<file path="config.mk">
export PLATFORM = ihp-sg13g2
export DESIGN_NAME = fsk_div_ctrl_flat
export DESIGN_NICKNAME = d
export VERILOG_FILES = /design/src/rtl/fsk_div_ctrl_if.sv /design/src/rtl/fsk_div_ctrl.sv /design/src/flat_wrapper.sv
export SDC_FILE = /design/constraint.sdc
export NUM_CORES = 1
export LEC_CHECK = 0
export BUFFER_PORTS_ARGS = -buffer_cell sg13g2_buf_2
export CAP_MARGIN = 40
export CORE_MARGIN = 25
export CORE_UTILIZATION = 52
export DETAILED_ROUTE_END_ITERATION = 10
export PLACE_DENSITY = 0.79
export SYNTH_ARGS = -nofsm -noshare
export SYNTH_HDL_FRONTEND = slang
export SYNTH_SLANG_ARGS = --single-unit
</file>
<file path="constraint.sdc">
create_clock -name clk_in -period 2.3 [get_ports clk_in]
set_input_delay 0.345 -clock clk_in [delete_from_list [all_inputs] [get_ports clk_in]]
set_output_delay 0.345 -clock clk_in [all_outputs]
set_load 0.03 [all_outputs]
</file>
<file path="src/rtl/fsk_div_ctrl_if.sv">
// Bit handshake, carrier feedback and divider-select bundle for fsk_div_ctrl.
interface fsk_div_ctrl_if;
    logic       en;
    logic       bit_in;
    logic       bit_valid;
    logic       bit_ready;
    logic       car_in;
    logic [3:0] sw_out;
    logic       busy;
    logic       sym_strobe;
    logic       underrun;

    modport master (
        output en, bit_in, bit_valid, car_in,
        input  bit_ready, sw_out, busy, sym_strobe, underrun
    );

    modport slave (
        input  en, bit_in, bit_valid, car_in,
        output bit_ready, sw_out, busy, sym_strobe, underrun
    );
endinterface

</file>
<file path="src/rtl/fsk_div_ctrl.sv">
// FSK divider-select controller: one symbol per SYM_CYC clocks, with
// phase-aligned switching of the one-hot divide ratio on a carrier edge.
module fsk_div_ctrl #(
    parameter int         SYM_CYC   = 256,
    parameter logic [3:0] F0_SEL    = 4'b0001,
    parameter logic [3:0] F1_SEL    = 4'b0100,
    parameter int         ALIGN_MAX = 32
) (
    input logic          clk_in,
    input logic          rst_n,
    fsk_div_ctrl_if.slave bus
);

    localparam int CW = $clog2(SYM_CYC);
    localparam int AW = $clog2(ALIGN_MAX + 1);
    localparam logic [CW-1:0] CNT_LD   = CW'(SYM_CYC - 1);
    localparam logic [AW-1:0] ALN_LAST = AW'(ALIGN_MAX - 1);

    typedef enum logic [1:0] {IDLE, SEND, ALIGN} state_e;

    state_e        state_q, state_d;
    logic [3:0]    sw_q, sw_d;
    logic [CW-1:0] cnt_q, cnt_d;
    logic [AW-1:0] acnt_q, acnt_d;
    logic          buf_vld_q, buf_vld_d;
    logic          buf_bit_q, buf_bit_d;
    logic          car_q;

    logic ready, hs, last, nxt_vld, nxt_bit, car_rise;
    logic strobe, urun;

    function automatic logic [3:0] sel(input logic b);
        return b ? F1_SEL : F0_SEL;
    endfunction

    // Reset also masks bit_ready so no handshake is advertised while held.
    assign ready    = rst_n & bus.en & ~buf_vld_q & (state_q != ALIGN);
    assign hs       = bus.bit_valid & ready;
    assign last     = (state_q == SEND) && (cnt_q == '0);
    assign nxt_vld  = buf_vld_q | hs;
    assign nxt_bit  = buf_vld_q ? buf_bit_q : bus.bit_in;
    assign car_rise = bus.car_in & ~car_q;

    always_comb begin
        state_d   = state_q;
        sw_d      = sw_q;
        cnt_d     = cnt_q;
        acnt_d    = acnt_q;
        buf_vld_d = buf_vld_q;
        buf_bit_d = buf_bit_q;
        strobe    = 1'b0;
        urun      = 1'b0;
        unique case (state_q)
            IDLE: begin
                if (hs) begin
                    state_d = SEND;
                    sw_d    = sel(bus.bit_in);
                    cnt_d   = CNT_LD;
                end
            end
            SEND: begin
                if (!last) begin
                    cnt_d = cnt_q - 1'b1;
                    if (hs) begin
                        buf_vld_d = 1'b1;
                        buf_bit_d = bus.bit_in;
                    end
                end else begin
                    strobe = 1'b1;
                    if (!bus.en) begin
                        state_d   = IDLE;
                        sw_d      = '0;
                        buf_vld_d = 1'b0;
                    end else if (!nxt_vld) begin
                        urun    = 1'b1;
                        state_d = IDLE;
                        sw_d    = '0;
                    end else if (sel(nxt_bit) == sw_q) begin
                        cnt_d     = CNT_LD;
                        buf_vld_d = 1'b0;
                    end else begin
                        state_d   = ALIGN;
                        acnt_d    = '0;
                        buf_vld_d = 1'b1;
                        buf_bit_d = nxt_bit;
                    end
                end
            end
            ALIGN: begin
                if (!bus.en) begin
                    state_d   = IDLE;
                    sw_d      = '0;
                    buf_vld_d = 1'b0;
                end else if (car_rise || acnt_q == ALN_LAST) begin
                    state_d   = SEND;
                    sw_d      = sel(buf_bit_q);
                    buf_vld_d = 1'b0;
                    cnt_d     = CNT_LD;
                end else begin
                    acnt_d = acnt_q + 1'b1;
                end
            end
            default: state_d = IDLE;
        endcase
    end

    always_ff @(posedge clk_in or negedge rst_n) begin
        if (!rst_n) begin
            state_q   <= IDLE;
            sw_q      <= '0;
            cnt_q     <= '0;
            acnt_q    <= '0;
            buf_vld_q <= 1'b0;
            buf_bit_q <= 1'b0;
            car_q     <= 1'b0;
        end else begin
            state_q   <= state_d;
            sw_q      <= sw_d;
            cnt_q     <= cnt_d;
            acnt_q    <= acnt_d;
            buf_vld_q <= buf_vld_d;
            buf_bit_q <= buf_bit_d;
            car_q     <= bus.car_in;
        end
    end

    assign bus.bit_ready  = ready;
    assign bus.sw_out     = sw_q;
    assign bus.busy       = (state_q != IDLE);
    assign bus.sym_strobe = strobe;
    assign bus.underrun   = urun;

endmodule

</file>
<file path="src/flat_wrapper.sv">
// flat-port wrapper written by rule: the top's interface ports become plain ports
module fsk_div_ctrl_flat 
#(
    parameter int         SYM_CYC   = 256,
    parameter logic [3:0] F0_SEL    = 4'b0001,
    parameter logic [3:0] F1_SEL    = 4'b0100,
    parameter int         ALIGN_MAX = 32
)
  (clk_in, rst_n, bus_en, bus_bit_in, bus_bit_valid, bus_car_in, bus_bit_ready, bus_sw_out, bus_busy, bus_sym_strobe, bus_underrun);
  fsk_div_ctrl_if bus_i ();
  input logic clk_in;
  input logic rst_n;
  input wire logic [$bits(bus_i.en)-1:0] bus_en;
  input wire logic [$bits(bus_i.bit_in)-1:0] bus_bit_in;
  input wire logic [$bits(bus_i.bit_valid)-1:0] bus_bit_valid;
  input wire logic [$bits(bus_i.car_in)-1:0] bus_car_in;
  output wire logic [$bits(bus_i.bit_ready)-1:0] bus_bit_ready;
  output wire logic [$bits(bus_i.sw_out)-1:0] bus_sw_out;
  output wire logic [$bits(bus_i.busy)-1:0] bus_busy;
  output wire logic [$bits(bus_i.sym_strobe)-1:0] bus_sym_strobe;
  output wire logic [$bits(bus_i.underrun)-1:0] bus_underrun;
  assign bus_i.en = bus_en;
  assign bus_i.bit_in = bus_bit_in;
  assign bus_i.bit_valid = bus_bit_valid;
  assign bus_i.car_in = bus_car_in;
  assign bus_bit_ready = bus_i.bit_ready;
  assign bus_sw_out = bus_i.sw_out;
  assign bus_busy = bus_i.busy;
  assign bus_sym_strobe = bus_i.sym_strobe;
  assign bus_underrun = bus_i.underrun;
  fsk_div_ctrl #(.SYM_CYC(SYM_CYC), .F0_SEL(F0_SEL), .F1_SEL(F1_SEL), .ALIGN_MAX(ALIGN_MAX)) u_core (.clk_in(clk_in), .rst_n(rst_n), .bus(bus_i));
endmodule
</file>
==> impl_metrics.yaml, run 1 <==
logic_synthesis:
  synth_area_leader_cell: "dfrbpq_1"
  avgSynthCellArea_um2: 14.44
  synth_top_area_share: 0.4399
  ys_warn_count: 1
  ys_types: 27
  synthCells: 162
  ys_top_cells_by_area: "dfrbpq_1, o21ai_1, inv_1"
  netlist_area_um2: 2339
  synth.most_common_cell: "o21ai_1"
  synth_common_cells: "o21ai_1, dfrbpq_1, inv_1"
  synth_ff_type: "dfrbpq_1"
  ys_ff_latch: 21
  yosysSeqAreaShare: 0.4399
placement:
  hpwl_um: 3340
  placed_cell_area_um2: 2422
  place.gp.congestion: 0.4915
  portBuffers: 11
cts:
  cts.reportedPaths.clkPinSlew_ns: 0.07
  cts_buffers: 5
  ctsResizeCount: 0
  cts_setup_buffers: 0
  cts.sinks: 21
  clock_latency_ns: 0.21
  root_buffer: "buf_2"
  htreeDepth: 2
  cts_tree: "done"
  clockBufferDepth: 2
  hold_buffers: 0
setup_path:
  critPathLaunch: "u_core.state_q[0]"
  cp_slowest_cell: "dfrbpq_1"
  reg2reg_slack_ns: 0.87
  critPathMaxFanout: 8
  reg2reg_to: "u_core.cnt_q[1]"
  endpoint: "bus_underrun"
  crit_required_ns: 1.96
  worstPathArrival_ns: 1.48
  cp.buffers_inverters: 2
  crit_chain: "nand2b_1, buf_1, nor3_1, nand2b_1, nor4_1, buf_2"
  start_kind: "flop"
  rr_startpoint: "u_core.state_q[1]"
  path_delay_family: "simple AND/OR/NAND/NOR gates"
  worst-path-stages: 6
  crit_type: "flop to output port"
  worst_path_most_repeated_cell: "nand2b_1"
  reg2regPathDepth: 7
  cp_slowest_stage_delay_ns: 0.27
  crit_path_end_kind: "output port"
grt:
  antenna_found_initial: 0
  grt_first_pass_wirelength_um: 7120
  metal3_usage: 0.06734
  grt_pass1_vias: 1203
  gr-usage-metal2: 0.1174
  grt_overflow: 0
  grt_max_degree: 9
  use_metal4: 0.003723
  busiest_layer: "Metal2"
  track_usage: 0.04552
job:
  drv_cap: 0
drt:
  wl_per_cell_um: 24.19
  drtIter0Drc: 114
  drtPass1Iterations: 4
  wl_metal3_um: 1932
  vias_per_cell: 6.665
  vias: 1213
  wl_metal2_um: 2286
  metal4_length_um: 182
  ant_nets: 0
  drt_wl_total_um: 4402
  drc: 0
floorplanning:
  dieArea_um2: 13700
  start_util: 0.5494
  coreArea_um2: 4257
  die_w_um: 117.1
  die_h_um: 117.1
  ios: 14
  row_count: 17
  nWellTaps: 0
timing:
  slew_viol_final: 0
  max_freq_mhz: 547.2
  setup_viol: 0
  finalHoldViolCount: 0
  min_period_over_period: 0.7946
  worstMarginPinSlew_ns: 0.3590
  min_period_ns: 1.828
  fin_skew_ns: 0.009065
  rsz0062_at_grt: "no"
  relSlewSlack: 0.8568
  setup_tns_ns: 0
  drv_fanout: 0
layout:
  syn_to_final_growth_pct: 6.206
  drive_gt1_frac: 0.09890
  layout.nets: 187
  seq_area_um2: 1029
  multiInputGateArea_um2: 1143
  fillers: 231
  postLayoutCellArea_um2: 2484
  n_antenna_cell: 0
power_and_ir_drop:
  irDropWorstVdd_mv: 3.559
  p_leak_uw: 0.1221
  power.density_nw_per_um2: 522.9
status:
  outcome: "finished, final reports clean"
worst_hold_path:
  hold_class: "input pin to flop"
==> where the power goes <==
group	switching, uW	internal, uW
clock network	86.7	47.5
logic	244	172
registers	90.0	658
==> cells by family after synthesis <==
| group | synth area share |
|---|---|
| buffers and inverters | 0.06828 |
| other | 0.003103 |
| AOI/OAI and AO/OA | 0.1900 |
| DFF | 0.4399 |
| and+or+nand+nor | 0.2599 |
| muxes | 0.03879 |
==> registers in the layout, summed over array words and instances (netlist names) <==
register           count
u_core.cnt_q           8
u_core.acnt_q          6
u_core.bus.sw_out      2
u_core.state_q         2
u_core.buf_bit_q       1
u_core.buf_vld_q       1
u_core.car_q           1
==> worst register-to-register path: cells and delay by family (launching register included) <==
| family | cells | stage delay, ns |
|---|---|---|
| buffers and inverters | 2 | 0.32 |
| and+or+nand+nor | 2 | 0.36 |
| DFF | 1 | 0.25 |
| AOI/OAI and AO/OA | 3 | 0.37 |
==> placed cells by master (no fill, tap or decap), types with 3 or more instances in the layout <==
cell type / count
and2_1: 5
or2_1: 5
buf_1: 6
nand2b_1: 9
nor2b_1: 5
inv_1: 20
nand3_1: 7
dfrbpq_1: 21
nand2_1: 9
nor3_1: 7
a21oi_1: 9
nor2_1: 8
nor4_1: 3
a22oi_1: 5
mux2_1: 5
o21ai_1: 28
buf_2: 16
==> per-layer routing <==
| layer | vias to the layer above | part of all wire |
|---|---|---|
| Metal5 | - | 0 |
| Metal4 | 0 | 0.041 |
| Metal3 | 34 | 0.44 |
| Metal2 | 568 | 0.52 |
| Metal1 | 611 | - |
==> metrics by stage <==
stage          hold WS, ns    util  instances  setup slack [ns]  total power [uW]
4_1_cts             0.2307  0.5835        182            0.4811              1295
5_1_grt             0.2147  0.5835        182            0.3447              1372
2_1_floorplan       0.2434       -        163            0.7556              1067
6_report            0.2311  0.5835        182            0.4725              1299
3_3_place_gp        0.2542  0.5691        174            0.8208              1146
3_5_place_dp        0.2548  0.5691        174            0.7288              1164
==> area by class of cell <==
| cell class | count | area share |
|---|---|---|
| clock buffers | 5 | 0.01826 |
| inverters | 17 | 0.03725 |
| repair buffers | 17 | 0.05771 |
| flip-flops and latches | 21 | 0.4142 |
| tie cells | 2 | 0.005844 |
| multi-input cells | 117 | 0.4602 |
| clock inverters | 3 | 0.006574 |
==> worst min path at each step <==
| stage | start | end | slack [ns] | depth (start not counted) |
|---|---|---|---|---|
| after global placement | u_core.acnt_q[5] | u_core.acnt_q[5] | 0.25 | 2 |
| after detailed placement | u_core.acnt_q[5] | u_core.acnt_q[5] | 0.25 | 2 |
| after floorplan | u_core.acnt_q[5] | u_core.acnt_q[5] | 0.24 | 2 |
| final | bus_car_in | u_core.car_q | 0.23 | 1 |
| after CTS | bus_car_in | u_core.car_q | 0.23 | 1 |
| after global routing | bus_car_in | u_core.car_q | 0.21 | 1 |
Power figures use the tool's default switching activity.
==> run 2, diff against run 1 <==
==> constraint.sdc (replaced) <==
create_clock -name clk_in -period 1.9 [get_ports clk_in]
set_input_delay 0.285 -clock clk_in [delete_from_list [all_inputs] [get_ports clk_in]]
set_output_delay 0.285 -clock clk_in [all_outputs]
set_load 0.03 [all_outputs]
==> run 2 against run 1 <==
Against the previous run:
- count of clock-buffer cells in the layout unchanged
- die area unchanged
- first-iteration DRC count up 30%
- clock power up 16%
- register-to-register slack got worse by 0.41 ns
- setup slack worse by 0.23 ns
- non-clock buffer count stayed put
- critical path depth fell by 1
- global-route usage is 0.18 points lower
- cell count unchanged
- via count shrank 2.3%
- total power grew 20%
==> impl_metrics.yaml, run 2 (synthesis results as in run 1) <==
job:
  drv_cap: 0
timing:
  worstMarginPinSlew_ns: 0.3352
  setup_tns_ns: 0
  max_freq_mhz: 602.6
  rsz0062_at_grt: "no"
  fin_skew_ns: 0.004465
  drv_fanout: 0
  fin_ws_ns: 0.2406
  slew_viol_final: 0
  setup_viol: 0
  relSlewSlack: 0.8663
  min_period_over_period: 0.8734
  finalHoldViolCount: 0
  min_period_ns: 1.659
  fin_hold_ws_ns: 0.1761
drt:
  drtPass1Iterations: 4
  drc: 0
  vias: 1185
  drtIter0Drc: 148
  vias_per_cell: 6.511
  ant_nets: 0
  wl_per_cell_um: 22.51
  drt_wl_total_um: 4097
cts:
  ctsResizeCount: 0
  hold_buffers: 0
  htreeDepth: 2
  cts_tree: "done"
  clock_latency_ns: 0.19
  clockBufferDepth: 2
  cts_buffers: 5
  cts_setup_buffers: 0
  root_buffer: "buf_2"
  cts.reportedPaths.clkPinSlew_ns: 0.07
  cts.sinks: 21
floorplanning:
  coreArea_um2: 4257
  ios: 14
  die_h_um: 117.1
  nWellTaps: 0
  dieArea_um2: 13700
  die_w_um: 117.1
  row_count: 17
  start_util: 0.5494
grt:
  antenna_found_initial: 0
  grt_max_degree: 9
  grt_pass1_vias: 1130
  grt_overflow: 0
  track_usage: 0.04376
  grt_first_pass_wirelength_um: 6832
layout:
  syn_to_final_growth_pct: 6.206
  n_antenna_cell: 0
  largest_register: "u_core.cnt_q"
  largest_reg_flops: 8
  postLayoutCellArea_um2: 2484
  drive_gt1_frac: 0.09890
  reg_top3: "u_core.cnt_q (8), u_core.acnt_q (6)"
  final_cell_mix: "o21ai_1, dfrbpq_1, inv_1"
  layout.nets: 187
  final_common_cell: "o21ai_1"
  final_util: 0.5835
power_and_ir_drop:
  switching_share: 0.3163
  irDropWorstVdd_mv: 4.562
  p_sw_uw: 491.6
  pwr-share-seq: 0.581
  power.density_nw_per_um2: 625.8
  clkPwrFrac: 0.100
  combPwrFrac: 0.318
  internal-power_uw: 1063
  p_leak_uw: 0.1213
setup_path:
  start_kind: "flop"
  crit_required_ns: 1.62
  cp_slowest_stage_delay_ns: 0.30
  crit_type: "flop to output port"
  crit_chain: "or4_1, nor3_1, nand2b_1, nor4_1, buf_2"
  critPathMaxFanout: 7
  crit_path_end_kind: "output port"
  path_delay_family: "simple AND/OR/NAND/NOR gates"
  cp.buffers_inverters: 1
  cp_slowest_cell: "or4_1"
  worstPathArrival_ns: 1.37
placement:
  portBuffers: 11
  placed_cell_area_um2: 2422
  hpwl_um: 3221
  pre_cts_slack_ns: 0.4522
  place.gp.congestion: 0.4934
status:
  outcome: "finished, final reports clean"
worst_hold_path:
  hold_class: "input pin to flop"
==> run 2: worst paths after layout <==
check | startpoint | endpoint | slack, ns | depth (start not counted)
worst max-delay path | u_core.cnt_q[2] | bus_underrun | 0.24 | 5
worst min-delay path | bus_car_in | u_core.car_q | 0.18 | 1
worst max register to register | u_core.state_q[0] | u_core.cnt_q[1] | 0.46 | 5
worst min register to register | u_core.acnt_q[5] | u_core.acnt_q[5] | 0.29 | 2
max in group asynchronous | rst_n | u_core.cnt_q[3] | 1.14 | 3
min in group asynchronous | rst_n | u_core.acnt_q[4] | 0.30 | 1
==> run 2: metrics by stage <==
step           power, uW  cells
2_1_floorplan       1292    163
3_3_place_gp        1384    174
3_5_place_dp        1404    174
4_1_cts             1557    182
5_1_grt             1654    182
6_report            1555    182
==> run 2: final cells by class <==
type | instances | area (um2)
multi-input combinational | 117 | 1143
fill | 234 | 1773
clock inverter | 3 | 16.33
sequential | 21 | 1029
timing repair buffer | 17 | 143.3
tie | 2 | 14.52
inverter | 17 | 92.53
clock buffer | 5 | 45.36
==> run 2: power groups by stage <==
stage | Combinational, uW | Clock (uW) | Sequential [uW]
floorplan | 391 | 0 | 900
global placement | 477 | 0 | 907
detailed placement | 490 | 0 | 913
CTS | 494 | 161 | 902
global route | 554 | 179 | 921
finish | 495 | 156 | 904
==> run 2: layer usage <==
| metal | GRT usage | wire, um |
|---|---|---|
| Metal2 | 0.1096 | 2043 |
| Metal3 | 0.06993 | 1884 |
| Metal4 | 0 | 170 |
| Metal5 | 0 | 0 |
==> run 3, diff against run 2 <==
==> constraint.sdc (replaced) <==
create_clock -name clk_in -period 2 [get_ports clk_in]
set_input_delay 0.3 -clock clk_in [delete_from_list [all_inputs] [get_ports clk_in]]
set_output_delay 0.3 -clock clk_in [all_outputs]
set_load 0.03 [all_outputs]
==> run 3 against run 2 <==
Against the previous run:
- register-to-register slack better by 0.08 ns
- clock power down 4%
- global-route usage rose by 0.37 points
- critical endpoint unchanged
- utilization up 0.17 points
- combinational power is 2% lower
- highest routed layer unchanged
- routed wire length rose by 6.8%
- total power down 4.1%
- largest power group unchanged
==> impl_metrics.yaml, run 3 (synthesis results as in run 1) <==
floorplanning:
  row_count: 17
  die_w_um: 117.1
  start_util: 0.5494
  ios: 14
  nWellTaps: 0
  dieArea_um2: 13700
  coreArea_um2: 4257
  die_h_um: 117.1
drt:
  drt_wl_total_um: 4377
  wl_metal3_um: 1906
  ant_nets: 0
  drtPass1Iterations: 4
  vias: 1207
  drtIter0Drc: 121
  wl_per_cell_um: 23.92
  wl_metal2_um: 2198
  drc: 0
  vias_per_cell: 6.596
  metal4_length_um: 272
grt:
  track_usage: 0.04744
  grt_pass1_vias: 1155
  grt_first_pass_wirelength_um: 7185
  grt_max_degree: 9
  antenna_found_initial: 0
  grt_overflow: 0
cts:
  ctsResizeCount: 0
  cts_tree: "done"
  cts_setup_buffers: 0
  clock_latency_ns: 0.20
  htreeDepth: 2
  root_buffer: "buf_2"
  cts.sinks: 21
  hold_buffers: 0
  clockBufferDepth: 2
  cts.reportedPaths.clkPinSlew_ns: 0.06
  cts_buffers: 5
timing:
  min_period_ns: 1.791
  min_period_over_period: 0.8953
  relSlewSlack: 0.8736
  finalHoldViolCount: 0
  fin_skew_ns: 0.005610
  worstMarginPinSlew_ns: 0.3170
  setup_viol: 0
  max_freq_mhz: 558.5
  slew_viol_final: 0
  drv_fanout: 0
  setup_tns_ns: 0
  rsz0062_at_grt: "no"
setup_path:
  rr_startpoint: "u_core.state_q[1]"
  start_kind: "flop"
  crit_type: "flop to output port"
  reg2reg_slack_ns: 0.54
  reg2regPathDepth: 7
  reg2reg_to: "u_core.cnt_q[3]"
  crit_required_ns: 1.70
  crit_path_end_kind: "output port"
  critPathMaxFanout: 8
  worstPathArrival_ns: 1.49
layout:
  n_antenna_cell: 0
  largest_register: "u_core.cnt_q"
  final_cell_mix: "o21ai_1, dfrbpq_1, inv_1"
  syn_to_final_growth_pct: 6.517
  largest_reg_flops: 8
  layout.nets: 188
  final_util: 0.5853
  final_common_cell: "o21ai_1"
  drive_gt1_frac: 0.09836
  reg_top3: "u_core.cnt_q (8), u_core.acnt_q (6)"
power_and_ir_drop:
  irDropWorstVdd_mv: 4.497
  p_leak_uw: 0.1191
  power.density_nw_per_um2: 598.5
placement:
  portBuffers: 11
  hpwl_um: 3285
  place.gp.congestion: 0.4935
worst_hold_path:
  hold_depth: 1
  min_to: "u_core.car_q"
  hold_class: "input pin to flop"
  worstHoldStart: "bus_car_in"
status:
  outcome: "finished, final reports clean"
job:
  drv_cap: 0
==> run 3: changes by cell type in the layout (fill, tap and decap cells not counted), sizes merged <==
| cell | previous run | this run |
|---|---|---|
| buf | 22 | 23 |
==> run 3: stage by stage <==
stage	total power (uW)	area [um2]	hold slack [ns]	std cells	worst slack, ns
finish	1491	2491	0.1866	183	0.2093
detailed placement	1344	2429	0.2630	175	0.4659
CTS	1497	2491	0.1775	183	0.2021
global route	1591	2491	0.1496	183	0.05316
floorplan	1227	2346	0.2434	163	0.4556
global placement	1321	2429	0.2543	175	0.5825
==> run 3: how the worst max path moves through the flow <==
stage	to	slack, ns	start	cells after the start
2_1_floorplan	u_core.cnt_q[1]	0.46	u_core.cnt_q[4]	5
3_3_place_gp	bus_underrun	0.58	u_core.state_q[0]	6
3_5_place_dp	bus_underrun	0.47	u_core.state_q[0]	6
4_1_cts	bus_underrun	0.20	u_core.state_q[0]	6
5_1_grt	bus_underrun	0.05	u_core.state_q[0]	6
6_report	bus_underrun	0.21	u_core.state_q[0]	6
==> run 3: power by group <==
| group | internal (uW) | switching [uW] |
|---|---|---|
| Clock | 54.5 | 94.1 |
| Sequential | 757 | 102 |
| Combinational | 201 | 281 |
==> run 3: worst max-delay path, stage by stage, from the launching register on <==
cell and delay, ns:
dfrbpq_1 0.27, nand2b_1 0.19, buf_1 0.14, nor3_1 0.16, nand2b_1 0.15, nor4_1 0.21
buf_2 0.17
==> run 3: metal layers <==
layer | part of all wire | global-route usage | vias up
Metal4 | 0.062 | 0.0006768 | 0
Metal3 | 0.44 | 0.06786 | 59
Metal1 | - | - | 613
Metal5 | 0 | 0 | -
Metal2 | 0.50 | 0.1286 | 535
==> run 3: layout make-up <==
class | count | area [um2]
fillers | 241 | 1765
multi-input cells | 117 | 1143
flip-flops and latches | 21 | 1029
repair buffers | 18 | 150.6
inverters | 17 | 92.53
clock buffers | 5 | 45.36
clock inverters | 3 | 16.33
tie cells | 2 | 14.52
